==> src/rtl/uart_pkg.sv <==
// uart_pkg: receiver FSM state encoding and oversampling constants shared by the UART receive path.
// UART_RX_PARITY_EN adds the PARITY state and the even-parity helper.
package uart_pkg;

  localparam int OVERSAMPLE = 16;
  localparam int START_MID  = 8;

  typedef enum logic [2:0] {
    IDLE   = 3'd0,
    START  = 3'd1,
    DATA   = 3'd2,
    STOP   = 3'd3
`ifdef UART_RX_PARITY_EN
    ,
    PARITY = 3'd4
`endif
  } rx_state_e;

`ifdef UART_RX_PARITY_EN
  // Value of the parity bit that makes the total number of ones even.
  function automatic logic even_parity(input logic [7:0] d);
    return ^d;
  endfunction
`endif

endpackage

==> src/rtl/baud_tick_gen.sv <==
// baud_tick_gen: oversample tick divider, one tick every DIV clocks.
// restart realigns the count so ticks are phased from the start-bit edge.
module baud_tick_gen #(
  parameter int DIV = 10
) (
  input  logic sysclk,
  input  logic reset,
  input  logic restart,
  output logic tick
);

  localparam int CW = (DIV > 1) ? $clog2(DIV) : 1;
  localparam logic [CW-1:0] LAST = CW'(DIV - 1);
  localparam logic [CW-1:0] ONE  = CW'(1);

  logic [CW-1:0] cnt_r;

  // Divider counter, cleared on restart and on wrap
  always_ff @(posedge sysclk or negedge reset) begin
    if (!reset) begin
      cnt_r <= '0;
    end else if (restart) begin
      cnt_r <= '0;
    end else if (cnt_r == LAST) begin
      cnt_r <= '0;
    end else begin
      cnt_r <= cnt_r + ONE;
    end
  end

  assign tick = (cnt_r == LAST);

endmodule

==> src/rtl/uart_rx_buffer.sv <==
// uart_rx_buffer: 8N1 UART receiver feeding a show-ahead FIFO, with sticky frame/overrun flags.
// Define UART_RX_PARITY_EN to insert an even-parity bit between the data bits and the stop bit.
module uart_rx_buffer
  import uart_pkg::*;
#(
  parameter int CLK_FREQ = 100000000,
  parameter int BAUD     = 9600,
  parameter int DEPTH    = 4
) (
  input  logic                     sysclk,
  input  logic                     reset,
  input  logic                     UART_RX,
  input  logic                     rd_en,
  input  logic                     clr_err,
  output logic [7:0]               rd_data,
  output logic                     empty,
  output logic [$clog2(DEPTH):0]   count,
  output logic                     frame_err,
  output logic                     overrun,
  output logic                     rx_irq
);

  localparam int DIV_RAW = CLK_FREQ / (BAUD * OVERSAMPLE);
  localparam int DIV     = (DIV_RAW < 1) ? 1 : DIV_RAW;
  localparam int AW      = $clog2(DEPTH);
  localparam logic [3:0]  OS_LAST  = 4'(OVERSAMPLE - 1);
  localparam logic [3:0]  MID_LAST = 4'(START_MID - 1);
  localparam logic [AW-1:0] PTR_ONE = AW'(1);
  localparam logic [AW:0]   CNT_ONE = (AW + 1)'(1);
  localparam logic [AW:0]   CNT_FULL = (AW + 1)'(DEPTH);

  logic [1:0]  sync_r;
  logic        rx_prev_r;
  logic        rx_s, fall_s, tick_s, restart_s;
  rx_state_e   state_r, state_s;
  logic [3:0]  os_cnt_r, os_cnt_s;
  logic [2:0]  bit_cnt_r, bit_cnt_s;
  logic [7:0]  shift_r, shift_s;
  logic        push_r, push_s, fe_set_s;

  logic [7:0]    mem_r [DEPTH];
  logic [AW-1:0] wr_ptr_r, rd_ptr_r, wr_ptr_s, rd_ptr_s;
  logic [AW:0]   count_r, count_s;
  logic          empty_r, full_s, pop_s, wr_s, ovr_set_s;
  logic [7:0]    rd_data_r, head_s;
  logic          frame_err_r, overrun_r;

  assign rx_s   = sync_r[1];
  assign fall_s = rx_prev_r & ~rx_s;

  baud_tick_gen #(.DIV(DIV)) u_tick (
    .sysclk  (sysclk),
    .reset   (reset),
    .restart (restart_s),
    .tick    (tick_s)
  );

  // Receiver next-state: all samples taken on the last tick of each 16-tick bit window
  always_comb begin
    state_s   = state_r;
    os_cnt_s  = os_cnt_r;
    bit_cnt_s = bit_cnt_r;
    shift_s   = shift_r;
    push_s    = 1'b0;
    fe_set_s  = 1'b0;
    restart_s = 1'b0;
    case (state_r)
      IDLE: begin
        if (fall_s) begin
          state_s   = START;
          os_cnt_s  = 4'd0;
          bit_cnt_s = 3'd0;
          restart_s = 1'b1;
        end else begin
          state_s = IDLE;
        end
      end
      START: begin
        if (!tick_s) begin
          state_s = START;
        end else if (os_cnt_r == MID_LAST) begin
          os_cnt_s = 4'd0;
          state_s  = rx_s ? IDLE : DATA;
        end else begin
          os_cnt_s = os_cnt_r + 4'd1;
        end
      end
      DATA: begin
        if (!tick_s) begin
          state_s = DATA;
        end else if (os_cnt_r == OS_LAST) begin
          os_cnt_s  = 4'd0;
          shift_s   = {rx_s, shift_r[7:1]};
          bit_cnt_s = bit_cnt_r + 3'd1;
          if (bit_cnt_r == 3'd7) begin
`ifdef UART_RX_PARITY_EN
            state_s = PARITY;
`else
            state_s = STOP;
`endif
          end else begin
            state_s = DATA;
          end
        end else begin
          os_cnt_s = os_cnt_r + 4'd1;
        end
      end
`ifdef UART_RX_PARITY_EN
      PARITY: begin
        if (!tick_s) begin
          state_s = PARITY;
        end else if (os_cnt_r == OS_LAST) begin
          os_cnt_s = 4'd0;
          if (rx_s != even_parity(shift_r)) begin
            fe_set_s = 1'b1;
            state_s  = IDLE;
          end else begin
            state_s = STOP;
          end
        end else begin
          os_cnt_s = os_cnt_r + 4'd1;
        end
      end
`endif
      STOP: begin
        if (!tick_s) begin
          state_s = STOP;
        end else if (os_cnt_r == OS_LAST) begin
          os_cnt_s = 4'd0;
          state_s  = IDLE;
          if (rx_s) begin
            push_s = 1'b1;
          end else begin
            fe_set_s = 1'b1;
          end
        end else begin
          os_cnt_s = os_cnt_r + 4'd1;
        end
      end
      default: begin
        state_s = IDLE;
      end
    endcase
  end

  // Synchroniser, edge detector and receiver state registers
  always_ff @(posedge sysclk or negedge reset) begin
    if (!reset) begin
      sync_r    <= 2'b11;
      rx_prev_r <= 1'b1;
      state_r   <= IDLE;
      os_cnt_r  <= 4'd0;
      bit_cnt_r <= 3'd0;
      shift_r   <= 8'd0;
      push_r    <= 1'b0;
    end else begin
      sync_r    <= {sync_r[0], UART_RX};
      rx_prev_r <= sync_r[1];
      state_r   <= state_s;
      os_cnt_r  <= os_cnt_s;
      bit_cnt_r <= bit_cnt_s;
      shift_r   <= shift_s;
      push_r    <= push_s;
    end
  end

  // FIFO bookkeeping; a pop frees the slot a same-cycle push needs when full
  always_comb begin
    full_s    = (count_r == CNT_FULL);
    pop_s     = rd_en & ~empty_r;
    wr_s      = push_r & (~full_s | pop_s);
    ovr_set_s = push_r & full_s & ~pop_s;
    rd_ptr_s  = pop_s ? (rd_ptr_r + PTR_ONE) : rd_ptr_r;
    wr_ptr_s  = wr_s ? (wr_ptr_r + PTR_ONE) : wr_ptr_r;
    case ({wr_s, pop_s})
      2'b10:   count_s = count_r + CNT_ONE;
      2'b01:   count_s = count_r - CNT_ONE;
      default: count_s = count_r;
    endcase
    if (count_s == '0) begin
      head_s = 8'd0;
    end else if (wr_s && (rd_ptr_s == wr_ptr_r)) begin
      head_s = shift_r;
    end else begin
      head_s = mem_r[rd_ptr_s];
    end
  end

  // FIFO storage, deliberately without reset
  always_ff @(posedge sysclk) begin
    if (wr_s) begin
      mem_r[wr_ptr_r] <= shift_r;
    end
  end

  // FIFO pointers, occupancy and registered show-ahead head
  always_ff @(posedge sysclk or negedge reset) begin
    if (!reset) begin
      wr_ptr_r  <= '0;
      rd_ptr_r  <= '0;
      count_r   <= '0;
      empty_r   <= 1'b1;
      rd_data_r <= 8'd0;
    end else begin
      wr_ptr_r  <= wr_ptr_s;
      rd_ptr_r  <= rd_ptr_s;
      count_r   <= count_s;
      empty_r   <= (count_s == '0);
      rd_data_r <= head_s;
    end
  end

  // Sticky error flags; a new error in the clearing cycle is kept
  always_ff @(posedge sysclk or negedge reset) begin
    if (!reset) begin
      frame_err_r <= 1'b0;
      overrun_r   <= 1'b0;
    end else begin
      frame_err_r <= fe_set_s | (frame_err_r & ~clr_err);
      overrun_r   <= ovr_set_s | (overrun_r & ~clr_err);
    end
  end

  assign rd_data   = rd_data_r;
  assign empty     = empty_r;
  assign count     = count_r;
  assign frame_err = frame_err_r;
  assign overrun   = overrun_r;
  assign rx_irq    = ~empty_r;

endmodule

==> config.mk <==
export PLATFORM = ihp-sg13g2
export DESIGN_NAME = uart_rx_buffer
export DESIGN_NICKNAME = d
export VERILOG_FILES = /design/src/rtl/uart_pkg.sv /design/src/rtl/baud_tick_gen.sv /design/src/rtl/uart_rx_buffer.sv
export SDC_FILE = /design/constraint.sdc
export NUM_CORES = 1
export LEC_CHECK = 0
export ABC_AREA = 1
export BUFFER_PORTS_ARGS = -buffer_cell sg13g2_buf_2
export CAP_MARGIN = 20
export CORE_ASPECT_RATIO = 1.1
export CORE_MARGIN = 35
export CORE_UTILIZATION = 50
export CTS_BUF_LIST = sg13g2_buf_16
export DETAILED_ROUTE_END_ITERATION = 10
export PLACE_DENSITY_LB_ADDON = 0.15
export REMOVE_ABC_BUFFERS = 1
export SLEW_MARGIN = 0
export SYNTH_ARGS = -nofsm -noshare
export SYNTH_HDL_FRONTEND = slang
export SYNTH_SLANG_ARGS = --single-unit
==> constraint.sdc <==
create_clock -name sysclk -period 1 [get_ports sysclk]
set_input_delay 0.05 -clock sysclk [delete_from_list [all_inputs] [get_ports sysclk]]
set_output_delay 0.05 -clock sysclk [all_outputs]
set_load 0.01 [all_outputs]
==> results of run 1 <==
## cell usage in the layout, fill, tap and decap left out
cell and instances:
o21ai_1 54, nand3b_1 8, nor3_2 5, dlygate4sd3_1 1, dfrbpq_1 73, a21oi_1 6, xor2_1 1, a21oi_2 4
nand2_1 66, nand3_1 20, buf_8 20, nor3_1 7, nand2b_1 2, inv_2 4, and2_2 1, buf_16 18
nor2_1 62, dfrbpq_2 8, nor2b_1 1, buf_4 10, tiehi 32, xnor2_1 4, buf_2 35, inv_4 1
inv_1 62, buf_1 59, and2_1 2, nand4_1 2, nor2b_2 1, nor2_2 45, nand2_2 36
## per-stage QoR
step / setup TNS (ns) / setup WS (ns) / hold slack, ns
6_report: -4.371 / -0.1666 / 0.03707
5_1_grt: -9.153 / -0.2189 / 0.04727
4_1_cts: -1.389 / -0.07462 / 0.03331
3_5_place_dp: -2.513 / -0.1978 / 0.1597
3_3_place_gp: -1.664 / -0.1814 / 0.1575
2_1_floorplan: -10.40 / -0.4445 / 0.1008
## kinds of logic (layout without fill, tap and decap cells)
group,count (synthesis),count (layout)
buffers and inverters,64,210
AO/OA/AOI/OAI,64,64
flip-flops,81,81
XOR/XNOR,5,5
AND/OR/NAND/NOR,258,258
other,1,32
## layer usage
| metal | part of all wire, % | global-route usage (%) | wire length, µm |
|---|---|---|---|
| Metal2 | 54 | 12.23 | 7481 |
| Metal3 | 43 | 8.468 | 5956 |
| Metal4 | 2.5 | 0 | 348 |
| Metal5 | 0 | 0 | 0 |
## registers in the layout, indices dropped and copies added (netlist names), 2 cells and up
signal and cells:
mem_r 32, count 3, wr_ptr_r 2, shift_r 8, os_cnt_r 4, rd_ptr_r 2, bit_cnt_r 3, u_tick.cnt_r 10
sync_r 2, rd_data 8, state_r 2
## worst paths after layout
check / start / depth (start not counted) / end / slack, ns
worst max register to register: empty$_DFF_PN1_ / 11 / overrun$_DFF_PN0_ / -0.17
max in group asynchronous: reset / 3 / shift_r[7]$_DFFE_PN0P_ / 0.59
min in group asynchronous: reset / 1 / u_tick.cnt_r[7]$_DFF_PN0_ / 0.09
worst max-delay path: empty$_DFF_PN1_ / 11 / overrun$_DFF_PN0_ / -0.17
worst min-delay path: clr_err / 4 / frame_err$_DFF_PN0_ / 0.04
worst min register to register: sync_r[0]$_DFF_PN1_ / 0 / sync_r[1]$_DFF_PN1_ / 0.19
## power by group through the flow
stage                     logic, mW  registers, mW  clock network (mW)
after floorplan                1.03           5.08                   0
after global placement         1.92           5.03                   0
after detailed placement       1.96           5.03                   0
after CTS                      2.11           5.02                3.61
after global routing           2.70           5.06                3.72
final                          2.45           5.04                3.57
## area by class of cell
class | count | share of cell area [%]
Sequential cell | 81 | 40.67
Multi-Input combinational cell | 327 | 30.68
Timing Repair Buffer | 126 | 14.55
Clock buffer | 17 | 7.875
Inverter | 52 | 3.020
Tie cell | 32 | 2.372
Clock inverter | 15 | 0.8338
## what timing repair did
item,4_1_cts,5_1_grt
hold buffers,1,0
endpoints found under the setup margin,49,67
pin swaps,24,41
setup buffers,19,15
hold endpoints to repair,1,0
gates resized for setup,37,76
## critical path, stage by stage (launching register included)
cell	delay (ns)
dfrbpq_2	0.19
buf_2	0.08
a21oi_2	0.07
nand2_2	0.08
buf_1	0.08
buf_1	0.06
buf_1	0.06
buf_1	0.07
buf_2	0.07
buf_1	0.07
buf_2	0.08
o21ai_1	0.12
==> impl_summary.log, run 1 <==
INFO  metric number_of_routed_nets_with_antenna_violations = 0
INFO  metric syn2layout_area_growth = 37.57%
INFO  metric synth_simple_gate_area_share = roughly 29%
INFO  metric clock_sink_count = 81
INFO  metric insertedDiodeCount = 0
INFO  metric finalCoreUtilization = 71.46%
INFO  metric violations_in_the_final_reports = max-fanout violations, negative setup slack
INFO  metric design.die.area = 35860 µm²
INFO  metric yosys.area_share.xor_xnor = under 10%
INFO  metric synth.avg_cell_area = approximately 15 µm²
INFO  metric post-route-worst-setup-slack = -0.1666 ns
INFO  metric final_period_minus_worst_setup_slack = between 1 and 1.5 ns
INFO  metric pins_over_their_fanout_limit = 1
INFO  metric port_buffers = 19
INFO  metric timing.final.hold_violations = 0
INFO  metric slew_violations = 0
INFO  metric clk_root_buffer_cell = buf_16
INFO  metric classification_of_the_worst_setup_path = register to register
INFO  metric synth_top_area_share = 55.75%
INFO  metric tapCellCount = 0
INFO  metric placed_instances = between 500 and 600
INFO  metric core-area = between 10000 and 15000 µm²
INFO  metric post_detailed_routing_wire_length = 13.79 mm
INFO  metric power.share.sequential = ~46%
INFO  metric cts_tree = done
INFO  metric p_comb_share = between 20% and 30%
INFO  metric outcome = finished, violations left
INFO  metric power.switching = about 2.5 mW
INFO  metric cts_inserted_buffers = 17
INFO  metric route.detailed.drc = 0
INFO  metric worst_setup_path_end_kind = register
INFO  metric synth_commonest_cells = 104 x nor2_1, 89 x nand2_1, 81 x dfrbpq_1
INFO  metric synth.most_common_cell = nor2_1
INFO  metric share_of_layout_cells_above_drive_strength_1 = between 20% and 30%
INFO  metric min_path_type = input pin to register
INFO  metric start_util = approximately 52%
INFO  metric die_h = around 200 µm
INFO  metric switching_share = ~23%
INFO  metric std_cell_rows = 32
INFO  metric hpwlAfterDp = about 9.5 mm
INFO  metric clock_latency = between 0.2 and 0.25 ns
INFO  metric route.vias.total = approximately 3500
INFO  metric cts.path.max_buffers = 2
INFO  metric number_of_global_route_vias_before_repair = 3563
INFO  metric gr-total-overflow = 0
INFO  metric netlist_instances = 473
INFO  metric routed_wire_length_per_instance = between 20 and 25 µm
INFO  metric drtIter0Drc = 140
INFO  metric final_cell_area = just under 10000 µm²
INFO  metric grt_setup_unrepaired = yes
INFO  metric synthesized_area_fraction_occupied_by_ao_oa_aoi_and_oai_cells = 8.233%
INFO  metric avgViaCountPerCell = 5.388
INFO  metric post_layout_nonfiller_instances = 650
INFO  metric combinational_family_with_the_most_area_after_synthesis = simple AND/OR/NAND/NOR gates
INFO  metric irDropWorstVdd = roughly 19000 µV
INFO  metric yosysUniqueCellTypes = 24
INFO  metric fillerInstances = 602
INFO  metric netlist_area = roughly 7100 µm²
INFO  metric synth.area.top_cells = dfrbpq_1 56%, nor2_1 11%, nand2_1 9.1%, o21ai_1 6.9%, inv_1 3.9%
INFO  metric cellPowerDensity = 1129 nW/µm²
INFO  metric fmaxAchievable = about 0.86 GHz
INFO  metric data_arrival_time_of_the_critical_path = around 1.2 ns
INFO  metric grt_first_pass_wirelength = between 20 and 25 mm
INFO  metric multiInputGateArea = about 3000 µm²
INFO  metric final_clock_skew = 0.01283 ns
INFO  metric min_period_over_period = 116.7%
INFO  metric setup-violations-final = 48
INFO  metric timing.max_cap.violations = 0
INFO  metric share_clk_of_total_power = around 32%
INFO  metric ys_dominant_reg_cell = dfrbpq_1
INFO  metric nNetsFinal = about 640
INFO  metric critPathMaxFanout = 3
INFO  metric clock_input_transition_at_the_sequential_cells_of_the_worst_setup_and_hold_paths = roughly 0.020 ns
INFO  metric timing.critical_path.from_type = register
INFO  metric yosysSeqAreaShare = a little under three fifths
INFO  metric grt_max_degree = 17
INFO  metric chipWidth = around 180 µm
INFO  metric p_int = 8.546 mW
INFO  metric detailedRoute.firstPassIterationCount = 4
INFO  metric worstPathRequired = 1.08 ns
INFO  metric dpl_cell_area = between 8000 and 9000 µm²
INFO  metric grt_antenna_before_repair = 0
INFO  metric cts_htree_levels = 4
INFO  metric area.sequential = between 3000 and 4000 µm²
INFO  metric synth_warnings = 1
INFO  metric post_layout_power = around 11 mW
INFO  metric gp_routability_congestion = approximately 0.5
INFO  metric synth_mux_area_share = 0%
INFO  metric tightest_slew = approximately 0.17 ns
INFO  metric cellLeakagePower = 323.9 nW
INFO  metric grt.total_usage = ~5.1%
INFO  metric yosys_register_bits = between 80 and 90
INFO  metric max-slew-margin-rel = between 90% and 100%
INFO  metric synth_top_cell_by_area = dfrbpq_1
INFO  metric ioPinCount = 20
Power figures use the tool's default switching activity.
==> inputs of run 2 (changes only) <==
==> constraint.sdc (replaced) <==
create_clock -name sysclk -period 1.4 [get_ports sysclk]
set_input_delay 0.07 -clock sysclk [delete_from_list [all_inputs] [get_ports sysclk]]
set_output_delay 0.07 -clock sysclk [all_outputs]
set_load 0.005 [all_outputs]
==> run 2 against run 1 <==
The flow finishes with violations (max-fanout violations). Register-to-register slack better by 0.27 ns. Global-route usage is 0.49 points lower. Highest routed layer unchanged. Clock power down 28%. First-iteration DRC count down 18%. Total power is 34% lower. Sequential cell count unchanged. Critical endpoint is now rd_data[1]$_DFF_PN0_. Cell count decreased by 11%.
==> impl_summary.log, run 2 (synthesis results as in run 1) <==
INFO  metric core-area = 13700 µm² (unchanged)
INFO  metric route.vias.total = 3178 (-9.3%)
INFO  metric top_register_by_number_of_flip_flops = mem_r
INFO  metric std_cell_rows = 32 (unchanged)
INFO  metric tightest_slew = 0.2590 ns (+0.08631 ns)
INFO  metric post_layout_power = 7.290 mW (-34%)
INFO  metric cts_repair_resize_count = 0 (-100%)
INFO  metric post_detailed_routing_wire_length = 11.90 mm (-14%)
INFO  metric largest_registers = mem_r: 32 flops, u_tick.cnt_r: 10 flops
INFO  metric gr-total-overflow = 0 (unchanged)
INFO  metric cts_tree = done
INFO  metric cts_inserted_buffers = 17 (unchanged)
INFO  metric drtIter0Drc = 115 (-18%)
INFO  metric design.die.area = 35860 µm² (unchanged)
INFO  metric r2r_setup_slack = 0.10 ns (+0.27 ns)
INFO  metric timing.max_cap.violations = 0 (unchanged)
INFO  metric clock_latency = 0.21 ns (about the same)
INFO  metric grt_max_degree = 17 (unchanged)
INFO  metric final_common_cell = nor2_1
INFO  metric min_period_over_period = 92.67% (-24 points)
INFO  metric grt_setup_unrepaired = no
INFO  metric grt_antenna_before_repair = 0 (unchanged)
INFO  metric syn2layout_area_growth = 19.63%
INFO  metric grt_first_pass_wirelength = 19.55 mm (-9.1%)
INFO  metric violations_in_the_final_reports = max-fanout violations
INFO  metric critPathMaxFanout = 8 (+5)
INFO  metric clk_root_buffer_cell = buf_16
INFO  metric classification_of_the_worst_setup_path = register to register
INFO  metric tapCellCount = 0 (unchanged)
INFO  metric cts.path.max_buffers = 2 (unchanged)
INFO  metric cellLeakagePower = 369.0 nW (+14%)
INFO  metric timing.critical_path.from_type = register
INFO  metric avgViaCountPerCell = 5.508 (+2.2%)
INFO  metric number_of_routed_nets_with_antenna_violations = 0 (unchanged)
INFO  metric cellPowerDensity = 856.1 nW/µm² (-24%)
INFO  metric slew_violations = 0 (unchanged)
INFO  metric max-slew-margin-rel = 89.67% (-3.4 points)
INFO  metric worstPathRequired = 1.49 ns (+0.41 ns)
INFO  metric irDropWorstVdd = 9953 µV (-48%)
INFO  metric gp_routability_congestion = 0.4944 (-0.44%)
INFO  metric final_period_minus_worst_setup_slack = 1.297 ns (+0.1309 ns)
INFO  metric grt.total_usage = 4.603% (-0.49 points)
INFO  metric nNetsFinal = 569 (-11%)
INFO  metric setup-violations-final = 0 (-100%)
INFO  metric chipWidth = 183.8 µm (unchanged)
INFO  metric mostFrequentLayoutCells = 104 x nor2_1, 89 x nand2_1, 81 x dfrbpq_1
INFO  metric worst_setup_path_end_kind = register
INFO  metric final_clock_skew = 0.004719 ns (-0.008113 ns)
INFO  metric number_of_global_route_vias_before_repair = 3288 (-7.7%)
INFO  metric cts_htree_levels = 4 (unchanged)
INFO  metric ioPinCount = 20 (unchanged)
INFO  metric die_h = 195.1 µm (unchanged)
INFO  metric outcome = finished, violations left
INFO  metric data_arrival_time_of_the_critical_path = 1.39 ns (+0.15 ns)
INFO  metric flip_flop_count_of_the_largest_register_all_copies_and_words_added = 32 (unchanged)
INFO  metric clock_sink_count = 81 (unchanged)
INFO  metric hpwlAfterDp = 9.051 mm (-4.9%)
INFO  metric clock_input_transition_at_the_sequential_cells_of_the_worst_setup_and_hold_paths = 0.02 ns (about the same)
INFO  metric route.detailed.drc = 0 (unchanged)
INFO  metric insertedDiodeCount = 0 (unchanged)
INFO  metric routed_wire_length_per_instance = 20.63 µm (-2.7%)
INFO  metric detailedRoute.firstPassIterationCount = 4 (unchanged)
INFO  metric fmaxAchievable = 0.7708 GHz (-10%)
INFO  metric post_layout_nonfiller_instances = 577 (-11%)
INFO  metric timing.final.hold_violations = 0 (unchanged)
INFO  metric pins_over_their_fanout_limit = 1 (unchanged)
INFO  metric share_of_layout_cells_above_drive_strength_1 = 10.92% (-18 points)
INFO  metric start_util = 51.95% (unchanged)
INFO  metric min_path_type = input pin to register
INFO  metric placed_instances = 544 (-7.2%)
INFO  metric port_buffers = 19 (unchanged)
run 2: changes by cell type in the layout (fill, tap and decap cells not counted), sizes merged:
cell / delta
buf: -73
run 2: cell type report:
cell class	instances	area (µm²)
Fill cell	733	5187
Inverter	52	284.9
Timing Repair Buffer	53	437.3
Multi-Input combinational cell	327	2740
Clock buffer	17	771.1
Tie cell	32	232.2
Clock inverter	15	81.65
Sequential cell	81	3968
run 2: where the power goes:
| part | switching (mW) | total, mW | internal, mW |
|---|---|---|---|
| sequential | 0.107 | 3.60 | 3.49 |
| combinational | 0.693 | 1.13 | 0.436 |
| clock | 0.781 | 2.56 | 1.78 |
| total | 1.58 | 7.29 | 5.71 |
run 2: repair_timing:
action | in CTS | in global routing
endpoints found under the hold margin | 1 | 0
hold buffers | 1 | 0
setup buffers | 0 | 0
run 2: path summary, 6_finish.rpt:
path | start | endpoint | cells after the start
max in group asynchronous | reset | rd_data[4]$_DFF_PN0_ | 3
worst min register to register | sync_r[0]$_DFF_PN1_ | sync_r[1]$_DFF_PN1_ | 0
worst max register to register | empty$_DFF_PN1_ | rd_data[1]$_DFF_PN0_ | 9
worst max-delay path | empty$_DFF_PN1_ | rd_data[1]$_DFF_PN0_ | 9
worst min-delay path | clr_err | overrun$_DFF_PN0_ | 4
min in group asynchronous | reset | u_tick.cnt_r[6]$_DFF_PN0_ | 1
run 2: critical path, stage by stage, from the launching register on:
cell and delay [ns]:
dfrbpq_1 0.22, nand3_1 0.26, nand2_2 0.10, nand2_1 0.08
nand2_1 0.05, nand2_1 0.06, nor2_2 0.18, nor2_1 0.08
nor2_1 0.11, nor2_1 0.05
run 2: per-stage QoR:
| step | TNS [ns] | hold slack (ns) | instance area (µm²) | util [%] | setup slack, ns |
|---|---|---|---|---|---|
| global route | 0 | 0.06048 | 8515 | 62.14 | 0.01672 |
| finish | 0 | 0.07629 | 8515 | 62.14 | 0.1026 |
| detailed placement | 0 | 0.1835 | 7646 | 55.80 | 0.1005 |
| floorplan | -0.1424 | 0.1208 | 7225 | - | -0.04450 |
| global placement | 0 | 0.1800 | 7646 | 55.80 | 0.1489 |
| CTS | 0 | 0.05241 | 8515 | 62.14 | 0.09709 |
run 2: routing by layer:
metal	GRT usage, %	vias to the layer above	routed length, µm
Metal5	0	-	0
Metal4	0	0	199
Metal1	-	1717	-
Metal3	7.957	37	5529
Metal2	10.69	1424	6175
